<file path="src/rtl/int_ctrl_pkg.sv">
// Shared constants for the memory-mapped peripherals around the CPU: timer and
// bridge address map, interrupt controller register offsets, FSM encoding and
// the priority-encoder result type.
package int_ctrl_pkg;

  localparam int unsigned DATA_W = 32;
  localparam int unsigned ADDR_W = 32;
  localparam int unsigned ID_W   = 3;

  // Bridge address map (16-byte windows).
  localparam logic [ADDR_W-1:0] TC1_BASE       = 32'h0000_7F00;
  localparam logic [ADDR_W-1:0] TC2_BASE       = 32'h0000_7F10;
  localparam logic [ADDR_W-1:0] INT_CTRL_BASE  = 32'h0000_7F30;
  localparam int unsigned       BRIDGE_WIN_B   = 16;

  // Interrupt controller register offsets inside its window.
  localparam logic [3:0] OFS_MASK = 4'h0;
  localparam logic [3:0] OFS_PEND = 4'h4;
  localparam logic [3:0] OFS_MODE = 4'h8;
  localparam logic [3:0] OFS_CUR  = 4'hC;

  typedef enum logic [1:0] {
    ST_IDLE = 2'd0,
    ST_REQ  = 2'd1,
    ST_SERV = 2'd2
  } state_e;

  // Fixed-priority encoder result.
  typedef struct packed {
    logic            valid;
    logic [ID_W-1:0] id;
  } prio_t;

endpackage

</file>
<file path="src/rtl/int_ctrl_prio_enc.sv">
// Fixed-priority encoder: lowest-index set request wins.
// Ports:
//   req_i    - request vector
//   res_c_o  - combinational {valid, id} of the winning request
module prio_enc
  import int_ctrl_pkg::*;
#(
  parameter int unsigned N_SRC = 6
) (
  input  logic [N_SRC-1:0] req_i,
  output prio_t            res_c_o
);

  // Scan from the top so the lowest set index is the last one written.
  always_comb begin
    res_c_o = '0;
    for (int i = int'(N_SRC) - 1; i >= 0; i--) begin
      if (req_i[i]) begin
        res_c_o.valid = 1'b1;
        res_c_o.id    = ID_W'(i);
      end
    end
  end

endmodule

</file>
<file path="src/rtl/int_ctrl.sv">
// Interrupt controller: latches edge/level sources into PEND, masks them,
// picks the lowest-index eligible source and runs an IDLE/REQ/SERV handshake
// with the CPU (ack on exception entry, EOI via a write to CUR).
// Ports:
//   clk, reset - clock, asynchronous active-low reset
//   src        - raw interrupt sources (bit 0 = TC1, 1 = TC2, 2 = external)
//   addr, we, wdata, rdata - bus register window (rdata combinational)
//   ack        - CPU exception-taken pulse
//   irq, vec   - registered request and source ID to the CPU
module int_ctrl
  import int_ctrl_pkg::*;
#(
  parameter int unsigned       N_SRC = 6,
  parameter logic [ADDR_W-1:0] BASE  = INT_CTRL_BASE
) (
  input  logic              clk,
  input  logic              reset,
  input  logic [N_SRC-1:0]  src,
  input  logic [ADDR_W-1:0] addr,
  input  logic              we,
  input  logic [DATA_W-1:0] wdata,
  output logic [DATA_W-1:0] rdata,
  input  logic              ack,
  output logic              irq,
  output logic [ID_W-1:0]   vec
);

  logic [N_SRC-1:0] mask_q, mask_d;
  logic [N_SRC-1:0] pend_q, pend_d;
  logic [N_SRC-1:0] mode_q, mode_d;
  logic [N_SRC-1:0] src_q;
  state_e           state_q, state_d;
  logic             irq_q, irq_d;
  logic [ID_W-1:0]  vec_q, vec_d;

  logic             hit;
  logic [3:0]       ofs;
  logic             wr_mask, wr_pend, wr_mode, wr_cur;
  logic             eoi;
  logic             take;
  logic [N_SRC-1:0] rise;
  logic [N_SRC-1:0] w1c;
  logic [N_SRC-1:0] ack_clr;
  logic [N_SRC-1:0] eligible;
  prio_t            win;

  logic unused_bits;
  assign unused_bits = ^{wdata[DATA_W-1:N_SRC], addr[1:0]};

  // Register window decode (word granularity).
  assign hit     = (addr[ADDR_W-1:4] == BASE[ADDR_W-1:4]);
  assign ofs     = {addr[3:2], 2'b00};
  assign wr_mask = we && hit && (ofs == OFS_MASK);
  assign wr_pend = we && hit && (ofs == OFS_PEND);
  assign wr_mode = we && hit && (ofs == OFS_MODE);
  assign wr_cur  = we && hit && (ofs == OFS_CUR);
  assign eoi     = wr_cur && (state_q == ST_SERV);

  assign eligible = pend_q & mask_q;

  prio_enc #(.N_SRC(N_SRC)) u_prio_enc (
    .req_i   (eligible),
    .res_c_o (win)
  );

  // Ack in REQ hands the current winner to the CPU.
  assign take = ack && (state_q == ST_REQ) && win.valid;

  // Pending update: edge bits set on rise (set beats W1C/ack clear), level bits follow src.
  always_comb begin
    rise    = src & ~src_q;
    w1c     = wr_pend ? wdata[N_SRC-1:0] : '0;
    ack_clr = '0;
    for (int i = 0; i < int'(N_SRC); i++) begin
      ack_clr[i] = take && (win.id == ID_W'(i));
    end
    mask_d = wr_mask ? wdata[N_SRC-1:0] : mask_q;
    mode_d = wr_mode ? wdata[N_SRC-1:0] : mode_q;
    pend_d = (mode_q & ((pend_q & ~w1c & ~ack_clr) | rise)) | (~mode_q & src);
  end

  // Request/service FSM next state and registered outputs.
  always_comb begin
    state_d = state_q;
    irq_d   = irq_q;
    vec_d   = vec_q;
    unique case (state_q)
      ST_IDLE: begin
        irq_d = 1'b0;
        if (win.valid) begin
          state_d = ST_REQ;
          irq_d   = 1'b1;
          vec_d   = win.id;
        end
      end
      ST_REQ: begin
        if (!win.valid) begin
          state_d = ST_IDLE;
          irq_d   = 1'b0;
        end else if (ack) begin
          state_d = ST_SERV;
          irq_d   = 1'b0;
          vec_d   = win.id;
        end else begin
          irq_d   = 1'b1;
          vec_d   = win.id;
        end
      end
      ST_SERV: begin
        irq_d = 1'b0;
        if (eoi) begin
          state_d = ST_IDLE;
        end
      end
      default: begin
        state_d = ST_IDLE;
        irq_d   = 1'b0;
      end
    endcase
  end

  always_ff @(posedge clk or negedge reset) begin
    if (!reset) begin
      mask_q  <= '0;
      pend_q  <= '0;
      mode_q  <= '0;
      src_q   <= '0;
      state_q <= ST_IDLE;
      irq_q   <= 1'b0;
      vec_q   <= '0;
    end else begin
      mask_q  <= mask_d;
      pend_q  <= pend_d;
      mode_q  <= mode_d;
      src_q   <= src;
      state_q <= state_d;
      irq_q   <= irq_d;
      vec_q   <= vec_d;
    end
  end

  // Combinational read-back; zero outside the window.
  always_comb begin
    rdata = '0;
    if (hit) begin
      unique case (ofs)
        OFS_MASK: rdata = DATA_W'(mask_q);
        OFS_PEND: rdata = DATA_W'(pend_q);
        OFS_MODE: rdata = DATA_W'(mode_q);
        OFS_CUR:  rdata = {(state_q == ST_SERV), 28'b0, vec_q};
        default:  rdata = '0;
      endcase
    end
  end

  assign irq = irq_q;
  assign vec = vec_q;

endmodule

</file>
<file path="config.mk">
export PLATFORM = ihp-sg13g2
export DESIGN_NAME = int_ctrl
export DESIGN_NICKNAME = d
export VERILOG_FILES = /design/src/rtl/int_ctrl_pkg.sv /design/src/rtl/int_ctrl_prio_enc.sv /design/src/rtl/int_ctrl.sv
export SDC_FILE = /design/constraint.sdc
export NUM_CORES = 1
export LEC_CHECK = 0
export BUFFER_PORTS_ARGS = -buffer_cell sg13g2_buf_2
export CAP_MARGIN = 10
export CORE_MARGIN = 20
export CORE_UTILIZATION = 45
export CTS_CLUSTER_SIZE = 6
export DETAILED_ROUTE_END_ITERATION = 16
export PLACE_DENSITY = 0.79
export SETUP_SLACK_MARGIN = 0.15
export SYNTH_ARGS = -nofsm -noshare
export SYNTH_HDL_FRONTEND = slang
export SYNTH_SLANG_ARGS = --single-unit
</file>
<file path="constraint.sdc">
create_clock -name clk -period 1.37 [get_ports clk]
set_input_delay 0.137 -clock clk [delete_from_list [all_inputs] [get_ports clk]]
set_output_delay 0.137 -clock clk [all_outputs]
set_load 0.02 [all_outputs]
</file>
==> impl_metrics.ini, run 1 <==
[outcome]
status = complete, no violations

[placed_design]
placed_cells = 236
place.port_buffers = 56
place_ws_ps = 12.59
dpl.hpwl_um = 5332
routabilityCongestion = 0.5086

[critical_path]
start_kind = primary input
worstPathArrival_ps = 1060
critPathTopFamily = simple AND/OR/NAND/NOR gates
rr_worst_depth = 5
cpPeakStageDelay_ps = 150
critical-path-slowest-cell = nor4_2
critPathMaxFanout = 5
cp.required_ps = 1230
worstPathCellList = buf_2 > nor4_2 > nand3_1 > nor3_2 > buf_2 > buf_8 > nor2b_2 > buf_8
crit_buf_inv = 4
end_kind = output port
r2r-end = pend_q[4]$_DFF_PN0_
timing.rr.start = mask_q[0]$_DFFE_PN0P_
path_class = in -> out
reg2reg_slack_ps = 290
cp-startpoint = addr[31]

[global_route]
grt_overflow = 0
grt_start_max_net_pins = 9
grt_pass1_vias = 1501
grt.total_usage = 0.06208
grt_pass1_wl_um = 9583
grt_antenna_before_repair = 0

[drt]
drtAntennaViolNets = 0
drt-total-wl_um = 6755
dr_wl_metal4_um = 202
drt_iter0_drc = 66
wl_per_cell_um = 25.59
drt-metal2-wl_um = 3388
metal3_wirelength_um = 3164
drc = 0
vias = 1419
firstDrtPassIters = 4
viasPerCell = 5.375

[synth]
yosysMostFrequentCell = dfrbpq_1
ys_warn_count = 1
yosysTopAreaCellShare = 0.4889
yosysUniqueCellTypes = 27
seq_area_frac_synth = 0.4889
yosys-top-cells-count = 30 x dfrbpq_1, 25 x buf_1, 19 x nand2_1
syn_avg_cell_area_um2 = 17.69
syn_area_um2 = 3006
synth.area.top_cells = dfrbpq_1 49%, mux2_1 9.7%, buf_1 6.0%, nand2_1 4.6%, mux4_1 3.8%
ys_ff_latch = 30
yosysTopAreaCell = dfrbpq_1
synthCells = 170
synth-main-ff-cell = dfrbpq_1

[cells_and_area]
nets = 338
final_cells = 264
num_antenna_cells = 0
fin_util = 0.6592
layout-drive-gt1-share = 0.2955
area_delta_synth_final_pct = 34.46

[clock_tree]
path_clk_slew_ps = 40
cts_buffers = 9
clock_path_buffers = 2
cts_sinks = 30
htreeDepth = 3
clock_latency_ps = 220
cts_tree = done
cts_root_buffer = buf_4

[floorplan]
taps = 0
die_y_um = 121.7
die_x_um = 121.7
start_util = 0.4902
die_area_um2 = 14820
num_rows = 20
num_io_pins = 110
core_um2 = 6133

[timing]
final_hold_viol_count = 0
drv_slew = 0
report.final.setup_viol = 0
rsz0062_at_grt = yes
drv_fanout = 0
fin_setup_tns_ps = 0
finalWorstSetupSlack_ps = 177.4
fin_crit_ps = 1193
fin_crit_sh = 0.8705
whs_ps = 125.2
timing.fmax_mhz = 838.5
worst_pin_slew_ps = 221.0
skew_ps = 2.105
max_slew_margin = 0.9118

[worst_hold_path]
whs_path_depth = 2
min_from = wdata[1]
min_path_type = in -> reg
holdPathEnd = mask_q[1]$_DFFE_PN0P_

[job]
drv_cap = 0

[power_and_ir_drop]
power_density_nw_per_um2 = 439.8
leakage_nw = 158.5
vdd.ir_drop.worst_v = 0.007944
-- final cells by class --
type | count | area, µm²
Fill cell | 304 | 2090
Sequential cell | 30 | 1470
Multi-Input combinational cell | 103 | 1299
Timing Repair Buffer | 88 | 912.6
Tie cell | 25 | 181.4
Clock buffer | 9 | 130.6
Inverter | 7 | 38.10
Clock inverter | 2 | 10.89
-- cells in the final DEF, fill, tap and decap left out, types with 5 or more instances in the layout --
cell and count:
buf_2 55, dfrbpq_1 30, tielo 25, buf_1 21, nand2_1 19, mux2_1 16, a21o_1 9, inv_1 9
buf_4 9, and2_1 7, a22oi_1 7, dlygate4sd3_1 6, nor4_2 5, nand4_1 5, nor2b_1 5, a221oi_1 5
buf_8 5
-- repair_timing --
action                                  CTS  global route
endpoints found under the hold margin     0             6
endpoints found under the setup margin    5            18
hold buffers                              0             6
gates resized for setup                   4             8
pin swaps                                 3             4
gates cloned                              0             0
setup buffers                            11             0
-- power by group --
part,internal [mW],switching (mW)
Sequential,1.19,0.00641
Combinational,0.0698,0.0715
Clock,0.244,0.198
-- through the flow --
stage	area, µm²	total power, mW
floorplan	3181	1.273
global placement	3600	1.322
detailed placement	3600	1.324
CTS	3843	1.768
global route	4042	1.840
finish	4042	1.778
-- how the worst max path moves through the flow --
stage | to | slack [ps] | cells past startpoint
after floorplan | mode_q[3]$_DFFE_PN0P_ | 150 | 6
after global placement | state_q[1]$_DFFE_PN0P_ | 40 | 8
after detailed placement | state_q[1]$_DFFE_PN0P_ | 10 | 8
after CTS | rdata[3] | 160 | 8
after global routing | pend_q[3]$_DFF_PN0_ | 110 | 12
final | rdata[3] | 180 | 8
-- registers in the layout, indices dropped and copies added, names as in the netlist --
signal	count
mask_q	6
mode_q	6
pend_q	6
src_q	6
vec	3
state_q	2
irq	1
-- cell families (layout without fill, tap and decap cells) --
| family | Yosys count | after routing | synth area share |
|---|---|---|---|
| other cells | 1 | 25 | 0.002414 |
| simple gates | 57 | 57 | 0.1787 |
| flops | 30 | 30 | 0.4889 |
| buf+inv | 36 | 106 | 0.08993 |
| mux | 19 | 19 | 0.1346 |
| compound gates | 27 | 27 | 0.1055 |
-- per-layer routing --
metal   vias up  global-route usage  share of wire
Metal4        0            0.005875          0.030
Metal3       37              0.1013           0.47
Metal2      611              0.1472           0.50
Metal1      771                   -              -
Metal5        -                   0              0
(Power assumes the default switching activity.)
==> run 2, diff against run 1 <==
- CORE_UTILIZATION: 45 -> 46
- CTS_BUF_LIST: default -> sg13g2_buf_16
- SKIP_CTS_REPAIR_TIMING: default -> 1
- SYNTH_HIERARCHICAL: default -> 1
==> impl_metrics.ini, run 2 <==
[outcome]
status = complete, no violations

[synth]
syn_area_um2 = 3166
synth-main-ff-cell = dfrbpq_1
synth.area.top_cells = dfrbpq_1 46%, mux2_1 9.7%, a21oi_1 6.6%, buf_1 6.2%, and2_1 4.9%
seq_area_frac_synth = 0.4642
ys_ff_latch = 30
ys_warn_count = 4
yosysMostFrequentCell = dfrbpq_1
yosysUniqueCellTypes = 25
yosys-top-cells-count = 30 x dfrbpq_1, 27 x buf_1, 23 x a21oi_1
syn_avg_cell_area_um2 = 16.84
yosysTopAreaCellShare = 0.4642
synthCells = 188
yosysTopAreaCell = dfrbpq_1

[clock_tree]
clock_latency_ps = 160
path_clk_slew_ps = 20
htreeDepth = 3
cts_sinks = 30
cts_root_buffer = buf_16
cts_buffers = 9
clock_path_buffers = 2
cts_tree = done

[power_and_ir_drop]
comb_power_share = 0.056
totalPowerFinal_mw = 2.618
power.internal_mw = 2.218
leakage_nw = 169.4
swShare = 0.1530
vdd.ir_drop.worst_v = 0.004794
power_density_nw_per_um2 = 588.5
pwr-share-clk = 0.485
p_switching_uw = 400.6
seqPwrFrac = 0.459

[floorplan]
num_io_pins = 110
taps = 0
num_rows = 21
core_um2 = 6554
die_area_um2 = 15120
start_util = 0.4831
die_x_um = 123.0
die_y_um = 123.0

[job]
drv_cap = 0

[timing]
rsz0062_at_grt = yes
skew_ps = 1.314
drv_slew = 0
fin_setup_tns_ps = 0
timing.fmax_mhz = 819.9
final_hold_viol_count = 0
fin_crit_ps = 1220
max_slew_margin = 0.8955
fin_crit_sh = 0.8903
worst_pin_slew_ps = 262.1
report.final.setup_viol = 0
drv_fanout = 0

[placed_design]
dpl.hpwl_um = 5679
place.port_buffers = 56
routabilityCongestion = 0.6289
post_dp_cell_area_um2 = 3794

[global_route]
gr-usage-metal3 = 0.1128
grt_start_max_net_pins = 9
grt_pass1_wl_um = 11020
grt_overflow = 0
metal4_usage = 0.003399
grt_antenna_before_repair = 0
gr-usage-metal2 = 0.1613
grt-busiest-layer = Metal2
grt.total_usage = 0.06781
grt_pass1_vias = 1645

[critical_path]
path_class = reg -> reg
reg2reg_slack_ps = 150
rr_worst_depth = 7
worstPathArrival_ps = 1260
timing.rr.start = pend_q[3]$_DFF_PN0_
cp-startpoint = pend_q[3]$_DFF_PN0_
r2r-end = pend_q[5]$_DFF_PN0_
end_kind = register
cp.required_ps = 1410
critPathMaxFanout = 4
start_kind = register
endpoint = pend_q[5]$_DFF_PN0_

[drt]
viasPerCell = 5.478
drtAntennaViolNets = 0
firstDrtPassIters = 4
metal3_wirelength_um = 3241
wl_per_cell_um = 26.49
drt_iter0_drc = 37
drt-metal2-wl_um = 3868
drt-total-wl_um = 7365
drc = 0
dr_wl_metal4_um = 255
vias = 1523

[cells_and_area]
layout_commonest_cell = buf_2
num_antenna_cells = 0
area_delta_synth_final_pct = 40.52
design_area_um2 = 4449
nets = 352
layout-drive-gt1-share = 0.3381
most-common-layout-cells = 54 x buf_2, 25 x tielo, 24 x dfrbpq_1, 22 x buf_1, 20 x a21oi_1

[worst_hold_path]
min_path_type = in -> reg
run 2: changes by cell type after synthesis, sizes merged, moves of 4 or more:
| cell | before | now |
|---|---|---|
| a21o | 9 | 0 |
| a21oi | 4 | 23 |
| a221oi | 5 | 1 |
| a22oi | 7 | 3 |
| and2 | 7 | 17 |
| inv | 7 | 12 |
| nand2 | 19 | 4 |
| nor2b | 7 | 15 |
| or4 | 0 | 4 |
run 2: worst min path at each step:
stage | to | slack (ps) | cells past startpoint | from
2_1_floorplan | src_q[0]$_DFF_PN0_ | 170 | 0 | src[0]
3_3_place_gp | src_q[5]$_DFF_PN0_ | 230 | 1 | src[5]
3_5_place_dp | src_q[2]$_DFF_PN0_ | 230 | 1 | src[2]
4_1_cts | src_q[2]$_DFF_PN0_ | 60 | 1 | src[2]
5_1_grt | src_q[2]$_DFF_PN0_ | 60 | 1 | src[2]
6_report | src_q[2]$_DFF_PN0_ | 70 | 1 | src[2]
run 2: kinds of logic after synthesis:
kind of cell | Yosys count | synth area share
compound gates | 28 | 0.08363
buf+inv | 39 | 0.08252
flops | 30 | 0.4642
mux | 20 | 0.1335
other cells | 1 | 0.002292
simple gates | 70 | 0.2338
run 2: cell type report:
class	instances	area, µm²
flip-flops and latches	30	1481
clock inverters	2	10.89
multi-input cells	118	1488
fillers	305	2105
tie cells	25	181.4
inverters	12	67.13
clock buffers	9	408.2
repair buffers	82	812.9
run 2: power by group through the flow:
stage,clock network [mW],logic (mW),registers [mW]
floorplan,0,0.0803,1.20
global placement,0,0.130,1.20
detailed placement,0,0.132,1.21
CTS,1.29,0.133,1.20
global route,1.32,0.160,1.20
finish,1.27,0.147,1.20
run 2: worst max-delay path: stages, from the launching register on:
cell and delay [ps]:
dfrbpq_2 180, and2_2 110, nor4_2 200, nor2b_2 190
nand2_2 80, or4_1 230, a21oi_2 80, a21oi_2 40
run 2: metrics by stage:
step	utilization	hold slack (ps)	worst slack [ps]	instances
after floorplan	-	169.2	160.1	212
after global placement	0.5789	233.8	28.09	260
after detailed placement	0.5789	233.7	32.14	260
after CTS	0.6429	61.84	31.07	271
after global routing	0.6788	56.96	82.02	278
final	0.6788	73.04	150.3	278
run 2: metal layers:
layer	part of all wire	vias to the layer above
Metal1	-	817
Metal2	0.53	673
Metal3	0.44	33
Metal4	0.035	0
Metal5	0	-
==> run 3, diff against run 2 <==
- clock period: 1.37 -> 1.2 ns (I/O delays scaled with it)
==> impl_metrics.ini, run 3 (synthesis gave the netlist of run 2 again) <==
[critical_path]
worstPathArrival_ps = 1080
critPathMaxFanout = 4
timing.rr.start = pend_q[5]$_DFF_PN0_
critical-path-slowest-cell = nor4_2
start_kind = primary input
rr_worst_depth = 8
cpPeakStageDelay_ps = 150
crit_top_cell = buf_2
cp.required_ps = 1080
path_class = in -> out
end_kind = output port
worstPathCellList = buf_2 > nor4_2 > nand4_1 > buf_2 > nor3_2 > buf_2 > nor2b_2 > buf_8
reg2reg_slack_ps = 30
r2r-end = pend_q[5]$_DFF_PN0_
critPathTopFamily = simple AND/OR/NAND/NOR gates
crit_buf_inv = 4

[cells_and_area]
fillers = 284
register_area_um2 = 1482
fin_util = 0.7040
num_antenna_cells = 0
layout_commonest_cell = buf_2
multi_input_area_um2 = 1557
most-common-layout-cells = 64 x buf_2, 29 x buf_1, 25 x tielo, 23 x dfrbpq_1, 17 x mux2_1
nets = 367
area_delta_synth_final_pct = 45.73
design_area_um2 = 4614
layout-drive-gt1-share = 0.4061

[drt]
drtAntennaViolNets = 0
firstDrtPassIters = 4
drt-total-wl_um = 7484
viasPerCell = 5.420
wl_per_cell_um = 25.54
vias = 1588
drc = 0
drt_iter0_drc = 54

[worst_hold_path]
min_from = src[5]
whs_path_depth = 1
min_path_type = in -> reg
holdPathEnd = src_q[5]$_DFF_PN0_

[floorplan]
core_um2 = 6554
die_x_um = 123.0
die_area_um2 = 15120
num_io_pins = 110
num_rows = 21
taps = 0
die_y_um = 123.0
start_util = 0.4831

[placed_design]
place.port_buffers = 56
routabilityCongestion = 0.6074
dpl.hpwl_um = 5917
post_dp_cell_area_um2 = 3885

[power_and_ir_drop]
power_density_nw_per_um2 = 646.8
leakage_nw = 162.6
vdd.ir_drop.worst_v = 0.002946

[timing]
drv_fanout = 0
rsz0062_at_grt = yes
max_slew_margin = 0.8989
timing.fmax_mhz = 831.7
report.final.setup_viol = 1
final_hold_viol_count = 0
drv_slew = 0
fin_crit_sh = 1.002
fin_crit_ps = 1202
skew_ps = 3.402
finalWorstSetupSlack_ps = -2.398
worst_pin_slew_ps = 253.6

[global_route]
grt_overflow = 0
grt_pass1_vias = 1638
grt_pass1_wl_um = 11020
grt.total_usage = 0.06715
grt_start_max_net_pins = 9
grt_antenna_before_repair = 0

[clock_tree]
cts_tree = done
clock_path_buffers = 2
cts_root_buffer = buf_16
cts_buffers = 9
cts_sinks = 30
htreeDepth = 3
clock_latency_ps = 160
path_clk_slew_ps = 20

[outcome]
violations = setup timing
status = finished with violations

[job]
drv_cap = 0
-- run 3: changes by cell type in the layout (fill, tap and decap cells not counted), sizes merged --
| cell | previous run | this run |
|---|---|---|
| buf | 91 | 106 |
-- run 3: worst max path at each step --
stage	start	endpoint	slack (ps)	cells after the start
global placement	addr[30]	rdata[3]	-70	8
CTS	addr[30]	rdata[3]	-100	8
detailed placement	addr[30]	mode_q[3]$_DFFE_PN0P_	-80	7
finish	addr[30]	rdata[3]	-2	8
global route	addr[27]	rdata[3]	-90	8
floorplan	addr[10]	mode_q[3]$_DFFE_PN0P_	40	4
-- run 3: cell type report --
class / instances / area share
clock buffer: 9 / 0.08848
inverter: 12 / 0.01455
timing repair buffer: 97 / 0.1966
multi-input combinational: 118 / 0.3374
clock inverter: 2 / 0.002359
sequential: 30 / 0.3213
tie: 25 / 0.03932
-- run 3: power by group --
group | switching, mW | internal [mW]
clock | 0.351 | 1.09
sequential | 0.00610 | 1.36
combinational | 0.0951 | 0.0770
-- run 3: stage by stage --
stage               worst slack [ps]  instances  hold slack [ps]  TNS [ps]  power [mW]
floorplan                      39.98        212            152.2         0       1.467
global placement              -68.89        267            217.1    -649.1       1.526
detailed placement            -83.73        267            218.0     -1183       1.531
CTS                           -101.3        278            47.53    -537.8       2.982
global route                  -88.18        293            37.48    -522.8       3.065
finish                        -2.398        293            57.79    -2.398       2.985
-- run 3: metal layers --
layer / up-vias / wire length (µm) / GRT usage
Metal2: 698 / 3775 / 0.1650
Metal4: 0 / 222 / 0
Metal3: 42 / 3486 / 0.1103
Metal1: 848 / - / -
Metal5: - / 0 / 0
